[src/rtl/loader_pkg.sv]
// Shared definitions for the ram_loader host bridge: command opcodes,
// response bytes and the command FSM state encoding.
package loader_pkg;

  localparam logic [7:0] OP_SET_ADDR = 8'h01;
  localparam logic [7:0] OP_WRITE    = 8'h02;
  localparam logic [7:0] OP_READ     = 8'h03;
  localparam logic [7:0] OP_RUN      = 8'h04;
  localparam logic [7:0] OP_HALT     = 8'h05;

  localparam logic [7:0] RSP_ERR = 8'hEE;
  localparam logic [7:0] RSP_ACK = 8'hAA;

  typedef enum logic [2:0] {
    ST_IDLE,
    ST_GET_ADDR,
    ST_GET_DATA,
    ST_WRITE,
    ST_RD_WAIT,
    ST_TX,
    ST_RESP
  } state_t;

endpackage

[src/rtl/loader_byte_pack.sv]
// Four-byte little-endian shift register shared by address collection,
// write-data collection and read-data serialisation. Bytes shift in at the
// top so the first byte received ends up in bits [7:0]; bytes shift out from
// the bottom so the least significant byte leaves first. The 2-bit counter
// wraps after four shifts, so it is back at zero once a word is complete.
module loader_byte_pack (
  input  logic        clk,
  input  logic        reset,
  input  logic        clear,
  input  logic        shift_in,
  input  logic        shift_out,
  input  logic        load,
  input  logic [7:0]  byte_in,
  input  logic [31:0] word_in,
  output logic [31:0] word,
  output logic [31:0] word_next,
  output logic [7:0]  byte_out,
  output logic        last
);

  logic [31:0] word_q, word_d;
  logic [1:0]  cnt_q, cnt_d;

  assign word_next = {byte_in, word_q[31:8]};
  assign word      = word_q;
  assign byte_out  = word_q[7:0];
  assign last      = (cnt_q == 2'd3);

  // Next word/count: parallel load wins, then assemble, then serialise.
  always_comb begin
    word_d = word_q;
    cnt_d  = cnt_q;
    if (load) begin
      word_d = word_in;
      cnt_d  = 2'd0;
    end else if (shift_in) begin
      word_d = word_next;
      cnt_d  = cnt_q + 2'd1;
    end else if (shift_out) begin
      word_d = {8'h00, word_q[31:8]};
      cnt_d  = cnt_q + 2'd1;
    end else if (clear) begin
      cnt_d  = 2'd0;
    end
  end

  // Register the shift state; reset discards any partially assembled word.
  always_ff @(posedge clk) begin
    if (reset) begin
      word_q <= 32'h0;
      cnt_q  <= 2'd0;
    end else begin
      word_q <= word_d;
      cnt_q  <= cnt_d;
    end
  end

endmodule

[src/rtl/ram_loader.sv]
// Byte-stream host bridge driving the host-side RAM port and the core reset.
// Commands: SET_ADDR, WRITE, READ, RUN, HALT; unknown opcodes answer 0xEE.
// Define LOADER_ACK_EN to have SET_ADDR/WRITE/RUN/HALT answer 0xAA.
module ram_loader
  import loader_pkg::*;
#(
  parameter int ADDR_WIDTH     = 8,
  parameter int RAM_RD_LATENCY = 1
) (
  input  logic                  clk,
  input  logic                  reset,
  input  logic                  rx_valid,
  input  logic [7:0]            rx_data,
  output logic                  rx_ready,
  output logic                  tx_valid,
  output logic [7:0]            tx_data,
  input  logic                  tx_ready,
  output logic                  mem_wr_en,
  output logic [3:0]            mem_wr_strobe,
  output logic [ADDR_WIDTH-1:0] mem_addr,
  output logic [31:0]           mem_wr_data,
  input  logic [31:0]           mem_rd_data,
  output logic                  core_reset_n,
  output logic                  busy
);

`ifdef LOADER_ACK_EN
  localparam logic ACK_EN = 1'b1;
`else
  localparam logic ACK_EN = 1'b0;
`endif

  localparam logic [1:0] RD_LAST = 2'(RAM_RD_LATENCY - 1);

  state_t                state_q, state_d;
  logic [31:0]           ptr_q, ptr_d;
  logic [ADDR_WIDTH-1:0] mem_addr_q;
  logic                  core_run_q, core_run_d;
  logic [7:0]            resp_q, resp_d;
  logic [1:0]            rd_cnt_q, rd_cnt_d;

  logic        pk_clear, pk_shift_in, pk_shift_out, pk_load, pk_last;
  logic [31:0] pk_word, pk_word_next;
  logic [7:0]  pk_byte;
  logic        rx_fire, tx_fire;

  loader_byte_pack u_pack (
    .clk       (clk),
    .reset     (reset),
    .clear     (pk_clear),
    .shift_in  (pk_shift_in),
    .shift_out (pk_shift_out),
    .load      (pk_load),
    .byte_in   (rx_data),
    .word_in   (mem_rd_data),
    .word      (pk_word),
    .word_next (pk_word_next),
    .byte_out  (pk_byte),
    .last      (pk_last)
  );

  assign rx_ready = !reset && (state_q == ST_IDLE || state_q == ST_GET_ADDR ||
                               state_q == ST_GET_DATA);
  assign tx_valid = !reset && (state_q == ST_TX || state_q == ST_RESP);
  assign tx_data  = (state_q == ST_TX)   ? pk_byte :
                    (state_q == ST_RESP) ? resp_q  : 8'h00;
  assign mem_wr_en     = !reset && (state_q == ST_WRITE);
  assign mem_wr_strobe = mem_wr_en ? 4'hF : 4'h0;
  assign mem_wr_data   = pk_word;
  assign mem_addr      = mem_addr_q;
  assign core_reset_n  = core_run_q;
  assign busy          = (state_q != ST_IDLE);
  assign rx_fire       = rx_valid && rx_ready;
  assign tx_fire       = tx_valid && tx_ready;

  // Command FSM: decode, collect operands, touch RAM, then emit responses.
  always_comb begin
    state_d      = state_q;
    ptr_d        = ptr_q;
    core_run_d   = core_run_q;
    resp_d       = resp_q;
    rd_cnt_d     = rd_cnt_q;
    pk_clear     = 1'b0;
    pk_shift_in  = 1'b0;
    pk_shift_out = 1'b0;
    pk_load      = 1'b0;
    case (state_q)
      ST_IDLE: begin
        pk_clear = 1'b1;
        if (rx_fire) begin
          case (rx_data)
            OP_SET_ADDR: state_d = ST_GET_ADDR;
            OP_WRITE:    state_d = ST_GET_DATA;
            OP_READ: begin
              rd_cnt_d = 2'd0;
              state_d  = ST_RD_WAIT;
            end
            OP_RUN, OP_HALT: begin
              core_run_d = (rx_data == OP_RUN);
              resp_d     = RSP_ACK;
              state_d    = ACK_EN ? ST_RESP : ST_IDLE;
            end
            default: begin
              resp_d  = RSP_ERR;
              state_d = ST_RESP;
            end
          endcase
        end
      end
      ST_GET_ADDR: begin
        if (rx_fire) begin
          pk_shift_in = 1'b1;
          if (pk_last) begin
            ptr_d   = pk_word_next;
            resp_d  = RSP_ACK;
            state_d = ACK_EN ? ST_RESP : ST_IDLE;
          end
        end
      end
      ST_GET_DATA: begin
        if (rx_fire) begin
          pk_shift_in = 1'b1;
          if (pk_last) state_d = ST_WRITE;
        end
      end
      ST_WRITE: begin
        ptr_d   = ptr_q + 32'd4;
        resp_d  = RSP_ACK;
        state_d = ACK_EN ? ST_RESP : ST_IDLE;
      end
      ST_RD_WAIT: begin
        if (rd_cnt_q == RD_LAST) begin
          pk_load = 1'b1;
          ptr_d   = ptr_q + 32'd4;
          state_d = ST_TX;
        end else begin
          rd_cnt_d = rd_cnt_q + 2'd1;
        end
      end
      ST_TX: begin
        if (tx_fire) begin
          pk_shift_out = 1'b1;
          if (pk_last) state_d = ST_IDLE;
        end
      end
      ST_RESP: begin
        if (tx_fire) state_d = ST_IDLE;
      end
      default: state_d = ST_IDLE;
    endcase
  end

  // State registers; mem_addr tracks the next pointer so it always equals ptr.
  always_ff @(posedge clk) begin
    if (reset) begin
      state_q    <= ST_IDLE;
      ptr_q      <= 32'h0;
      mem_addr_q <= '0;
      core_run_q <= 1'b0;
      resp_q     <= 8'h00;
      rd_cnt_q   <= 2'd0;
    end else begin
      state_q    <= state_d;
      ptr_q      <= ptr_d;
      mem_addr_q <= ptr_d[ADDR_WIDTH+1:2];
      core_run_q <= core_run_d;
      resp_q     <= resp_d;
      rd_cnt_q   <= rd_cnt_d;
    end
  end

endmodule

[config.mk]
export PLATFORM = asap7
export DESIGN_NAME = ram_loader
export DESIGN_NICKNAME = d
export VERILOG_FILES = /design/src/rtl/loader_pkg.sv /design/src/rtl/loader_byte_pack.sv /design/src/rtl/ram_loader.sv
export SDC_FILE = /design/constraint.sdc
export NUM_CORES = 1
export LEC_CHECK = 0
export BUFFER_PORTS_ARGS = -buffer_cell BUFx2_ASAP7_75t_R
export CORE_AREA = 2.5 2.5 11.9 12.1
export CORNER = BC
export DETAILED_ROUTE_END_ITERATION = 12
export DIE_AREA = 0 0 14.4 14.6
export GPL_ROUTABILITY_DRIVEN = 1
export PLACE_DENSITY = 0.82
export SKIP_CTS_REPAIR_TIMING = 1
export SLEW_MARGIN = 20
export SYNTH_ARGS = -nofsm -noshare
export SYNTH_HDL_FRONTEND = slang
export SYNTH_SLANG_ARGS = --single-unit
[constraint.sdc]
# times in ps, capacitances in fF
create_clock -name clk -period 449 [get_ports clk]
set_clock_uncertainty 20 [all_clocks]
set_input_delay 67.35 -clock clk [delete_from_list [all_inputs] [get_ports clk]]
set_output_delay 67.35 -clock clk [all_outputs]
set_load 1 [all_outputs]
# Yosys cells after proc, flatten, opt, wreduce, memory -nomap -nowiden
# Cells that the tools add are included.
# totals
out_inout_bits,57
input_bits,44
reg_bits,80
elab_cells,99
# op_classes
add_sub_neg,3
n_eq_ne,23
reduce_logical,26
mux,39
# op_table
cell,count
two-way mux 32 bit,6
one-hot mux 32 bit (3 select lines),1
two-way mux 8 bit,5
adder 32 x 3 -> 32 bit (second input constant),1
two-way mux 3 bit,8
one-hot mux 8 bit (3 select lines),1
inequality test 2 bit (second input constant),10
one-hot mux 3 bit (6 select lines),1
== test 8 x 2 -> 1 bit (second input constant),2
== test 8 x 3 -> 1 bit (second input constant),2
one-hot mux 8 bit (2 select lines),1
nonzero test 3 bit,5
two-way mux 2 bit,6
one-hot mux 3 bit (4 select lines),1
== test 3 bit (second input constant),3
== test 8 x 1 -> 1 bit (second input constant),1
AND reduction 4 bit,2
two-way mux 1 bit,7
AND reduction 7 bit,1
== test 3 x 2 -> 1 bit (second input constant),2
OR reduction 2 bit,3
logical AND 1 bit,5
AND reduction 5 bit,1
adder 2 x 1 -> 2 bit (second input constant),2
other kinds (12),14

# Depth between registers and ports, before layout
# Gate-level depths: netlist (run 1).
# logic_depth
ltp_word,9
depth_mapped,8
mapped_depth_nobuf,5

# Modules after synthesis
# From an unflattened synthesis (run 1), not the netlist that was laid out.
# unflattened
cells_unflattened,429
area_unflattened_um2,47.779
# modules_own_cells
mod,instances,area_each_um2,cells_per_inst,seq_area_each_um2
loader_byte_pack,1,27.760,250,9.914
ram_loader,1,20.018,179,4.666

# Worst setup path before layout (run 1)
# OpenSTA, ideal clock, no wires.
# synth_timing
path_type,input to output
startpoint,in reset
endpoint,out mem_wr_strobe[0]
t_required_ps,361.6
path_slack_ps,198.9
arrival_ps,162.8
stages,5
n_path_buf,3
cell_sequence,BUFx2 -> BUFx2 -> OR3x1 -> INVx1 -> BUFx2
# synth_between
elab_chain_len,3
# synth_rtl
item,line_no,source
from (decl),ram_loader.sv:11,"input logic reset,"
zero test 1 bit,ram_loader.sv:67,assign mem_wr_en = !reset && (state_q == ST_WRITE);
logical AND 1 bit,ram_loader.sv:67,
named net mem_wr_en,ram_loader.sv:18,"output logic mem_wr_en,"
two-way mux 4 bit,ram_loader.sv:68,assign mem_wr_strobe = mem_wr_en ? 4'hF : 4'h0;
to (decl),ram_loader.sv:19,"output logic [3:0] mem_wr_strobe,"
# The timed path passes the listed nets, and every way through them passes these cells.

# Worst setup path in the final report (run 1)
# layout_timing
startpoint,reg state_q[1]
endpoint,reg u_pack.cnt_q[0]
# layout_between
elab_chain_len,8
word_cells_on_any_way,24
cone_classes,5 x eq/ne; 8 x mux; 11 x reduce/logical
# layout_rtl
item,line_no,source
from (decl),ram_loader.sv:35,"state_t state_q, state_d;"
from (signal assigned),ram_loader.sv:163,state_q <= state_d;
"== test 3 bit, or another cell as far along","ram_loader.sv:64, ram_loader.sv:87",
logical OR 1 bit (on tied branches),"ram_loader.sv:64, ram_loader.sv:62",
logical AND 1 bit / logical OR 1 bit (equally long branches),"ram_loader.sv:64, ram_loader.sv:62",
logical AND 1 bit (on tied branches),"ram_loader.sv:74, ram_loader.sv:62",
two-way mux 1 bit / logical AND 1 bit (equally long branches),"ram_loader.sv:141, ram_loader.sv:73",
two-way mux 1 bit (on tied branches),"ram_loader.sv:87, ram_loader.sv:111, ram_loader.sv:121",
two-way mux 2 bit / two-way mux 1 bit (equally long branches),n/a,
two-way mux 2 bit / nonzero test 3 bit (equally long branches),n/a,
to (signal assigned),loader_byte_pack.sv:54,cnt_q <= cnt_d;
to (decl),loader_byte_pack.sv:22,"logic [1:0] cnt_q, cnt_d;"
# Parallel ways exist; a longest one is shown, timed or not.
# A chain may end at the register's enable or synchronous reset.

==> results of run 1 <==
-- per-stage QoR --
step           total power, mW  util [%]
2_1_floorplan            0.683         -
3_3_place_gp             0.763      60.7
3_5_place_dp             0.768      60.7
4_1_cts                  0.837      61.3
5_1_grt                  0.867      61.3
6_report                 0.838      61.3
-- Yosys cell counts (all sizes together) --
master,number,area (um2)
AO21,19,1.68
AOI211,2,0.350
XOR2,1,0.160
INV,56,2.46
BUF,30,2.41
AND3,8,0.700
AOI22,10,1.46
OR4,7,0.729
OR2,5,0.437
AO22,2,0.277
OR5,5,0.583
NAND2,38,3.38
OA21,4,0.408
DFFHQN,50,14.6
OA211,7,0.816
NAND3,1,0.160
AND4,2,0.204
AOI221,2,0.408
AOI21,36,4.20
XNOR2,1,0.160
AO33,1,0.146
OAI22,2,0.292
NOR2,16,1.40
OR3,19,1.66
OAI21,8,0.933
AO221,24,3.50
AND2,8,0.700
AO32,6,0.700
-- report_power, final --
group,total (mW),internal (mW),switching [mW]
combinational,0.446,0.199,0.246
clock,0.0760,0.0188,0.0572
sequential,0.316,0.260,0.0564
total,0.838,0.478,0.360
-- worst max path at each step --
stage                                   endpoint  slack, ps  cells past startpoint
global placement                        tx_valid        144                      4
global route                          tx_data[3]        119                      5
CTS                                   tx_data[1]        129                      5
detailed placement                      rx_ready        144                      4
floorplan                       mem_wr_strobe[0]        199                      5
finish              u_pack.cnt_q[0]$_SDFFE_PP0P_        127                      6
-- per-layer routing --
| layer | global-route usage (%) | routed length [um] | up-vias |
|---|---|---|---|
| M1 | - | - | 1456 |
| M2 | 13.1 | 411 | 1926 |
| M3 | 12.2 | 532 | 253 |
| M4 | 3.39 | 144 | 70 |
| M5 | 3.16 | 98 | 0 |
| M6 | 0 | 0 | 0 |
| M7 | 0 | 0 | - |
-- layout make-up --
cell class              count  share of cell area, %
multi-input cells         234                   48.4
flip-flops and latches     50                   27.7
repair buffers            103                   14.4
inverters                  56                   4.69
well taps                  68                   3.77
clock buffers               5                  0.693
clock inverters             2                  0.333
-- registers in the layout, summed over array words and instances (netlist names) --
signal / count
resp_q: 2
state_q: 3
u_pack.word: 32
u_pack.cnt_q: 2
core_reset_n: 1
rd_cnt_q: 2
ptr_q: 8
-- worst max-delay path: cells and delay by family, from the launching register on --
family	cells	cell delay, ps
and+or+nand+nor	4	127
DFF	1	79
AOI/OAI and AO/OA	1	7
buffers and inverters	1	51
-- kinds of logic (layout without fill, tap and decap cells) --
group                  after synthesis  count (layout)
AO/OA/AOI/OAI                      123             123
AND/OR/NAND/NOR                    109             109
buffers and inverters               86             166
flip-flops                          50              50
XOR/XNOR                             2               2
-- placed cells by master (no fill, tap or decap), drive strengths merged, types with 8 or more instances in the layout --
cell / count
DFFHQN: 50
AND2: 8
OR3: 19
AO21: 19
NAND2: 38
BUF: 108
AOI21: 36
AOI22: 10
AO221: 24
OAI21: 8
NOR2: 16
INV: 58
AND3: 8
==> impl_metrics.toml, run 1 <==
[cts]
root_buffer = "BUFx2"
cts_sinks = 50
htreeDepth = 2
numCtsBuffers = 5
cts_buffer_depth = 2
cts_tree = "done"
clk-insertion-delay-late_ps = 43
path_clk_slew_ps = 34

[critical_path]
reg2reg_depth = 6
path_max_fanout = 53
startpoint = "state_q[1]$_SDFFE_PP0P_"
r2r-end = "u_pack.cnt_q[0]$_SDFFE_PP0P_"
endpoint_kind = "register"
cp.required_ps = 460
slowest_delay_ps = 79
cp_cell_sequence = "NAND2x2, NOR2x1, AND2x2, BUFx3, OR5x1, OAI21x1"
critPathArrivalTime_ps = 333
reg2reg_slack_ps = 127
critical_path_class = "register to register"
start_kind = "register"
r2r-start = "state_q[1]$_SDFFE_PP0P_"
crit_slowest_cell = "DFFHQNx1"

[floorplanning]
dieHeight_um = 14.6
row_count = 34
core-area_um2 = 85.8
io_pins = 101
die_area_um2 = 210
start_util_pct = 52.3
die_x_um = 14.4

[yosys]
syn_avg_cell_area_um2 = 0.121
synth_comb_area_leader = "compound AO/OA/AOI/OAI gates"
yosysSeqAreaShare_pct = 32.5
ys_warn_count = 1
syn_inst = 370
synth_cell_types = 35
yosys.area_share.simple_pct = 22.2
synth.cell_area_um2 = 44.9
synth_fa_ha_area_share_pct = 0
synth_nets = 414
synth-xor-area-share_pct = 0.715
ys_ff_latch = 50
synth_compound_area_share_pct = 33.8

[finish]
fillers = 511
stdcell_area_um2 = 52.6
area_growth_pct = 17.1
final_nets = 494
antenna_cells = 0
multi_input_area_um2 = 25.4
seq_area_um2 = 14.6
fin_cells = 518
drive_above_1_share_pct = 31.6

[power]
ir_worst_vdd_mv = 4.69
power_leakage_nw = 30.8
power_per_cell_area_nw_per_um2 = 15900

[timing]
hold_viol_final = 0
fmax_mhz = 3110
min_period_over_period_pct = 71.7
rsz0062_at_grt = "false"
fin_tns_setup_ps = 0
relSlewSlack_pct = 58.5
setup_viol = 0
setup_ws_ps = 127
whs_ps = 15.4
slew_violations = 0
tightest_slew_ps = 133
fin_crit_ps = 322

[placement]
place.detailed.hpwl_um = 952
dp_cells = 511
port_buffers = 100
dp_slack_ps = 144
place_congestion = 0.562
placed_area_um2 = 52.0

[global_routing]
grtUsageTotal_pct = 6.50
grt_max_degree = 54
grt_pass1_vias = 3474
overflow = 0
grt_pass1_wl_mm = 1.79

[drt]
ant_nets = 0
vias = 3705
viasPerCell = 7.15
first_iter_violations = 114
drt-total-wl_mm = 1.19
drcViolationCount = 0
dr.pass1.iters = 4
wl_per_cell_um = 2.29

[flow_run]
maxCapViolations = 0

[worst_hold_path]
holdPathStages = 3
min_path_type = "input pin to register"
holdCritStartpoint = "mem_rd_data[25]"
min_to = "u_pack.word[25]$_SDFFE_PP0P_"

[run_status]
status = "complete, no violations"
Note: power is estimated with default switching activity, not from simulation.
==> run 2: changes to the inputs <==
CORE_AREA = 2.5 2.5 12.3 12.5   (was 2.5 2.5 11.9 12.1)
DIE_AREA = 0 0 14.8 15   (was 0 0 14.4 14.6)
PLACE_DENSITY = 0.8   (was 0.82)
clock period = 270 ps   (was 449 ps; I/O delays follow)
==> run 2 against run 1 <==
Effect of this change:
- worst hold slack got worse by 14 ps
- routed wire length rose by 11%
- power rose by 75%
- clock-buffer cell count rose by 2
- utilization fell by 0.61 points
- global-route usage fell by 0.098 points
- critical path type is now register to primary output
- largest power group unchanged
==> impl_metrics.toml, run 2 (same netlist as run 1, synthesis figures left out) <==
[timing]
setup_viol = 0
min_period_over_period_pct = 97.3
tightest_slew_ps = 111
relSlewSlack_pct = 65.4
fmax_mhz = 3800
rsz0062_at_grt = "false"
setup_ws_ps = 7.18
hold_viol_final = 0
fin_crit_ps = 263
whs_ps = 1.33
slew_violations = 0
fin_tns_setup_ps = 0

[critical_path]
path_depth = 4
crit_slowest_cell = "DFFHQNx1"
reg2reg_depth = 8
path_buf_inv = 2
path_max_fanout = 12
cp_cell_sequence = "BUFx3, OR3x1, OAI21x1, BUFx2"
cp.required_ps = 210
critical_path_class = "register to primary output"
endpoint_kind = "primary output"
slowest_delay_ps = 54
path_delay_family = "flip-flops"
critPathArrivalTime_ps = 202
start_kind = "register"

[global_routing]
overflow = 0
grt_pass1_wl_mm = 1.84
grt_max_degree = 33
grtUsageTotal_pct = 6.40
grt_pass1_vias = 3431

[drt]
first_iter_violations = 135
ant_nets = 0
dr.pass1.iters = 4
vias = 4117
drt-total-wl_mm = 1.31
viasPerCell = 7.09
wl_per_cell_um = 2.26
drcViolationCount = 0

[power]
p_switching_uw = 618
power_per_cell_area_nw_per_um2 = 25600
p_clk_share_pct = 9.6
comb_power_share_pct = 55.3
power_leakage_nw = 34.4
internal_power_uw = 847
switching_share_pct = 42.2
seqPwrFrac_pct = 35.1
ir_worst_vdd_mv = 7.26

[finish]
layout_commonest_cell = "BUFx2"
final_util_pct = 60.7
drive_above_1_share_pct = 39.5
antenna_cells = 0
largest_reg_flops = 32
final_cell_mix = "157 x BUFx2, 55 x INVx1, 50 x DFFHQNx1"
area_growth_pct = 27.7
final_nets = 552

[placement]
dp_slack_ps = 30.5
place.detailed.hpwl_um = 983
port_buffers = 100
place_congestion = 0.578

[cts]
root_buffer = "BUFx2"
numCtsBuffers = 5
htreeDepth = 2
cts_buffer_depth = 2
cts_tree = "done"
cts_sinks = 50
path_clk_slew_ps = 35
clk-insertion-delay-late_ps = 44

[worst_hold_path]
min_path_type = "input pin to register"
holdPathStages = 4

[flow_run]
maxCapViolations = 0

[floorplanning]
die_x_um = 14.8
core-area_um2 = 94.5
dieHeight_um = 15
die_area_um2 = 222
row_count = 36
start_util_pct = 47.5
io_pins = 101

[run_status]
status = "complete, no violations"
## run 2: cell count changes in the layout (fill, tap and decap cells not counted)
cell    delta
BUFx3      +3
BUFx4f     +2
BUFx6f     +3
INVx3      -1
BUFx2     +52
## run 2: power by group through the flow
| stage | clock (mW) | combinational [mW] | sequential [mW] |
|---|---|---|---|
| floorplan | 0 | 0.629 | 0.506 |
| global placement | 0 | 0.763 | 0.523 |
| detailed placement | 0 | 0.773 | 0.525 |
| CTS | 0.143 | 0.774 | 0.513 |
| global route | 0.149 | 0.847 | 0.520 |
| finish | 0.141 | 0.810 | 0.514 |
## run 2: per-stage QoR
stage	area, um2	instances	total power [mW]
after floorplan	44.9	370	1.14
after global placement	52.8	521	1.29
after detailed placement	52.8	521	1.30
after CTS	53.5	529	1.43
after global routing	57.3	581	1.52
final	57.3	581	1.47
## run 2: layout make-up
cell class                      instances  area (um2)
Fill cell                             503        37.1
Clock inverter                          1       0.102
Clock buffer                            7       0.598
Inverter                               56        2.46
Timing Repair Buffer                  161        12.0
Multi-Input combinational cell        234        25.4
Tap cell                               72        2.10
Sequential cell                        50        14.6
## run 2: tightest hold or removal path, delay by kind of cell
| family | cells | cell delay [ps] |
|---|---|---|
| buffers and inverters | 2 | 25 |
| AOI/OAI and AO/OA | 2 | 13 |
## run 2: path summary, 6_finish.rpt
check        slack [ps]                            to                     from
max                   7                    tx_data[1]  state_q[2]$_SDFFE_PP0P_
min                   1  u_pack.word[30]$_SDFFE_PP0P_               rx_data[6]
max reg2reg          12  u_pack.word[28]$_SDFFE_PP0P_  state_q[1]$_SDFFE_PP0P_
min reg2reg          19        resp_q[5]$_SDFFE_PP0P_   resp_q[5]$_SDFFE_PP0P_
## run 2: layer usage
layer	GRT usage (%)	vias up	wire length, um
M1	-	1573	-
M2	13.0	2173	404
M3	12.7	291	660
M4	2.43	78	146
M5	3.02	2	102
M6	0	0	0
M7	0	-	0
==> run 3: changes to the inputs <==
ABC_CLOCK_PERIOD_IN_PS = 270   (was default)
SETUP_SLACK_MARGIN = 20.0   (was default)
==> run 3 against run 2 <==
Effect of this change:
- routed wire length up 0.84%
- clock power hardly changed
- worst setup slack gained 18 ps
- first-iteration DRC count rose by 3.0%
- non-clock buffer count increased by 4
- worst hold slack better by 0.12 ps
- combinational power up 3.2%
- cell area increased by 1.1%
- fmax grew 7.4%
- critical path depth rose by 1
- critical path type unchanged
- largest power group unchanged
==> impl_metrics.toml, run 3 (same netlist as run 1, synthesis figures left out) <==
[run_status]
status = "complete, no violations"

[drt]
dr.pass1.iters = 4
drt-total-wl_mm = 1.33
viasPerCell = 7.11
vias = 4157
wl_per_cell_um = 2.26
first_iter_violations = 139
ant_nets = 0
drcViolationCount = 0

[floorplanning]
row_count = 36
io_pins = 101
dieHeight_um = 15
die_x_um = 14.8
start_util_pct = 47.5
die_area_um2 = 222
core-area_um2 = 94.5

[power]
switching_share_pct = 41.9
power_per_cell_area_nw_per_um2 = 25700
comb_power_share_pct = 56.0
power_leakage_nw = 35.3
internal_power_uw = 867
ir_worst_vdd_mv = 7.27
p_clk_share_pct = 9.5
seqPwrFrac_pct = 34.5
p_switching_uw = 624

[timing]
whs_ps = 1.44
hold_viol_final = 0
relSlewSlack_pct = 65.7
fin_crit_ps = 245
setup_ws_ps = 25.2
tightest_slew_ps = 110
min_period_over_period_pct = 90.7
slew_violations = 0
rsz0062_at_grt = "true"
setup_viol = 0
fin_tns_setup_ps = 0
fmax_mhz = 4080

[cts]
cts_buffer_depth = 2
clk-insertion-delay-late_ps = 44
root_buffer = "BUFx2"
numCtsBuffers = 5
cts_sinks = 50
htreeDepth = 2
path_clk_slew_ps = 35
cts_tree = "done"

[finish]
final_util_pct = 61.4
fillers = 502
antenna_cells = 0
drive_above_1_share_pct = 41.1
largest_reg_flops = 32
final_nets = 556
area_growth_pct = 29.1
final_cell_mix = "157 x BUFx2, 53 x INVx1, 48 x DFFHQNx1"
layout_commonest_cell = "BUFx2"
multi_input_area_um2 = 25.5
seq_area_um2 = 14.6

[critical_path]
path_delay_family = "flip-flops"
cp_cell_sequence = "BUFx3, NAND2x1, OR3x1, INVx2, BUFx2"
path_max_fanout = 10
endpoint_kind = "primary output"
slowest_delay_ps = 52
crit_slowest_cell = "DFFHQNx2"
start_kind = "register"
critPathArrivalTime_ps = 184
critical_path_class = "register to primary output"
cp.required_ps = 210
path_buf_inv = 3

[global_routing]
grt_pass1_vias = 3431
grt_pass1_wl_mm = 1.84
grt_max_degree = 33
grtUsageTotal_pct = 6.40
overflow = 0

[placement]
dp_slack_ps = 30.5
place.detailed.hpwl_um = 983
place_congestion = 0.578
port_buffers = 100

[flow_run]
maxCapViolations = 0

[worst_hold_path]
min_path_type = "input pin to register"
## run 3: cell types whose count changed in the layout (fill, tap and decap cells not counted), sizes merged
| cell | previous run | this run |
|---|---|---|
| BUF | 168 | 172 |
## run 3: tightest hold or removal path, cell delays in order
cell     delay, ps
BUFx2           12
AOI22x1          7
BUFx2           13
AOI21x1          6
## run 3: power groups by stage
stage	Clock (mW)	Combinational, mW	Sequential [mW]
floorplan	0	0.629	0.506
global placement	0	0.763	0.523
detailed placement	0	0.773	0.525
CTS	0.143	0.774	0.513
global route	0.149	0.873	0.520
finish	0.142	0.836	0.514
## run 3: final timing paths
| check | startpoint | endpoint | slack, ps | depth (start not counted) |
|---|---|---|---|---|
| min reg2reg | resp_q[5]$_SDFFE_PP0P_ | resp_q[5]$_SDFFE_PP0P_ | 19 | 1 |
| min | rx_data[6] | u_pack.word[30]$_SDFFE_PP0P_ | 1 | 4 |
| max reg2reg | state_q[1]$_SDFFE_PP0P_ | u_pack.word[28]$_SDFFE_PP0P_ | 26 | 8 |
| max | state_q[2]$_SDFFE_PP0P_ | mem_wr_strobe[2] | 25 | 5 |
## run 3: layer usage
metal | GRT usage, % | share of wire [%] | wire length (um)
M7 | 0 | 0 | 0
M6 | 0 | 0 | 0
M5 | 3.02 | 7.5 | 100
M4 | 2.43 | 11 | 147
M3 | 12.7 | 51 | 670
M2 | 13.0 | 31 | 406
## run 3: stage by stage
stage | std cells | total power [mW] | cell area [um2]
after floorplan | 370 | 1.14 | 44.9
after global placement | 521 | 1.29 | 52.8
after detailed placement | 521 | 1.30 | 52.8
after CTS | 529 | 1.43 | 53.5
after global routing | 585 | 1.54 | 58.0
final | 585 | 1.49 | 58.0
## run 3: final cells by class
cell class	count	share of cell area [%]
multi-input combinational	234	44.0
timing repair buffer	165	21.6
tap	72	3.62
sequential	50	25.2
clock buffer	7	1.03
clock inverter	1	0.176
inverter	56	4.35
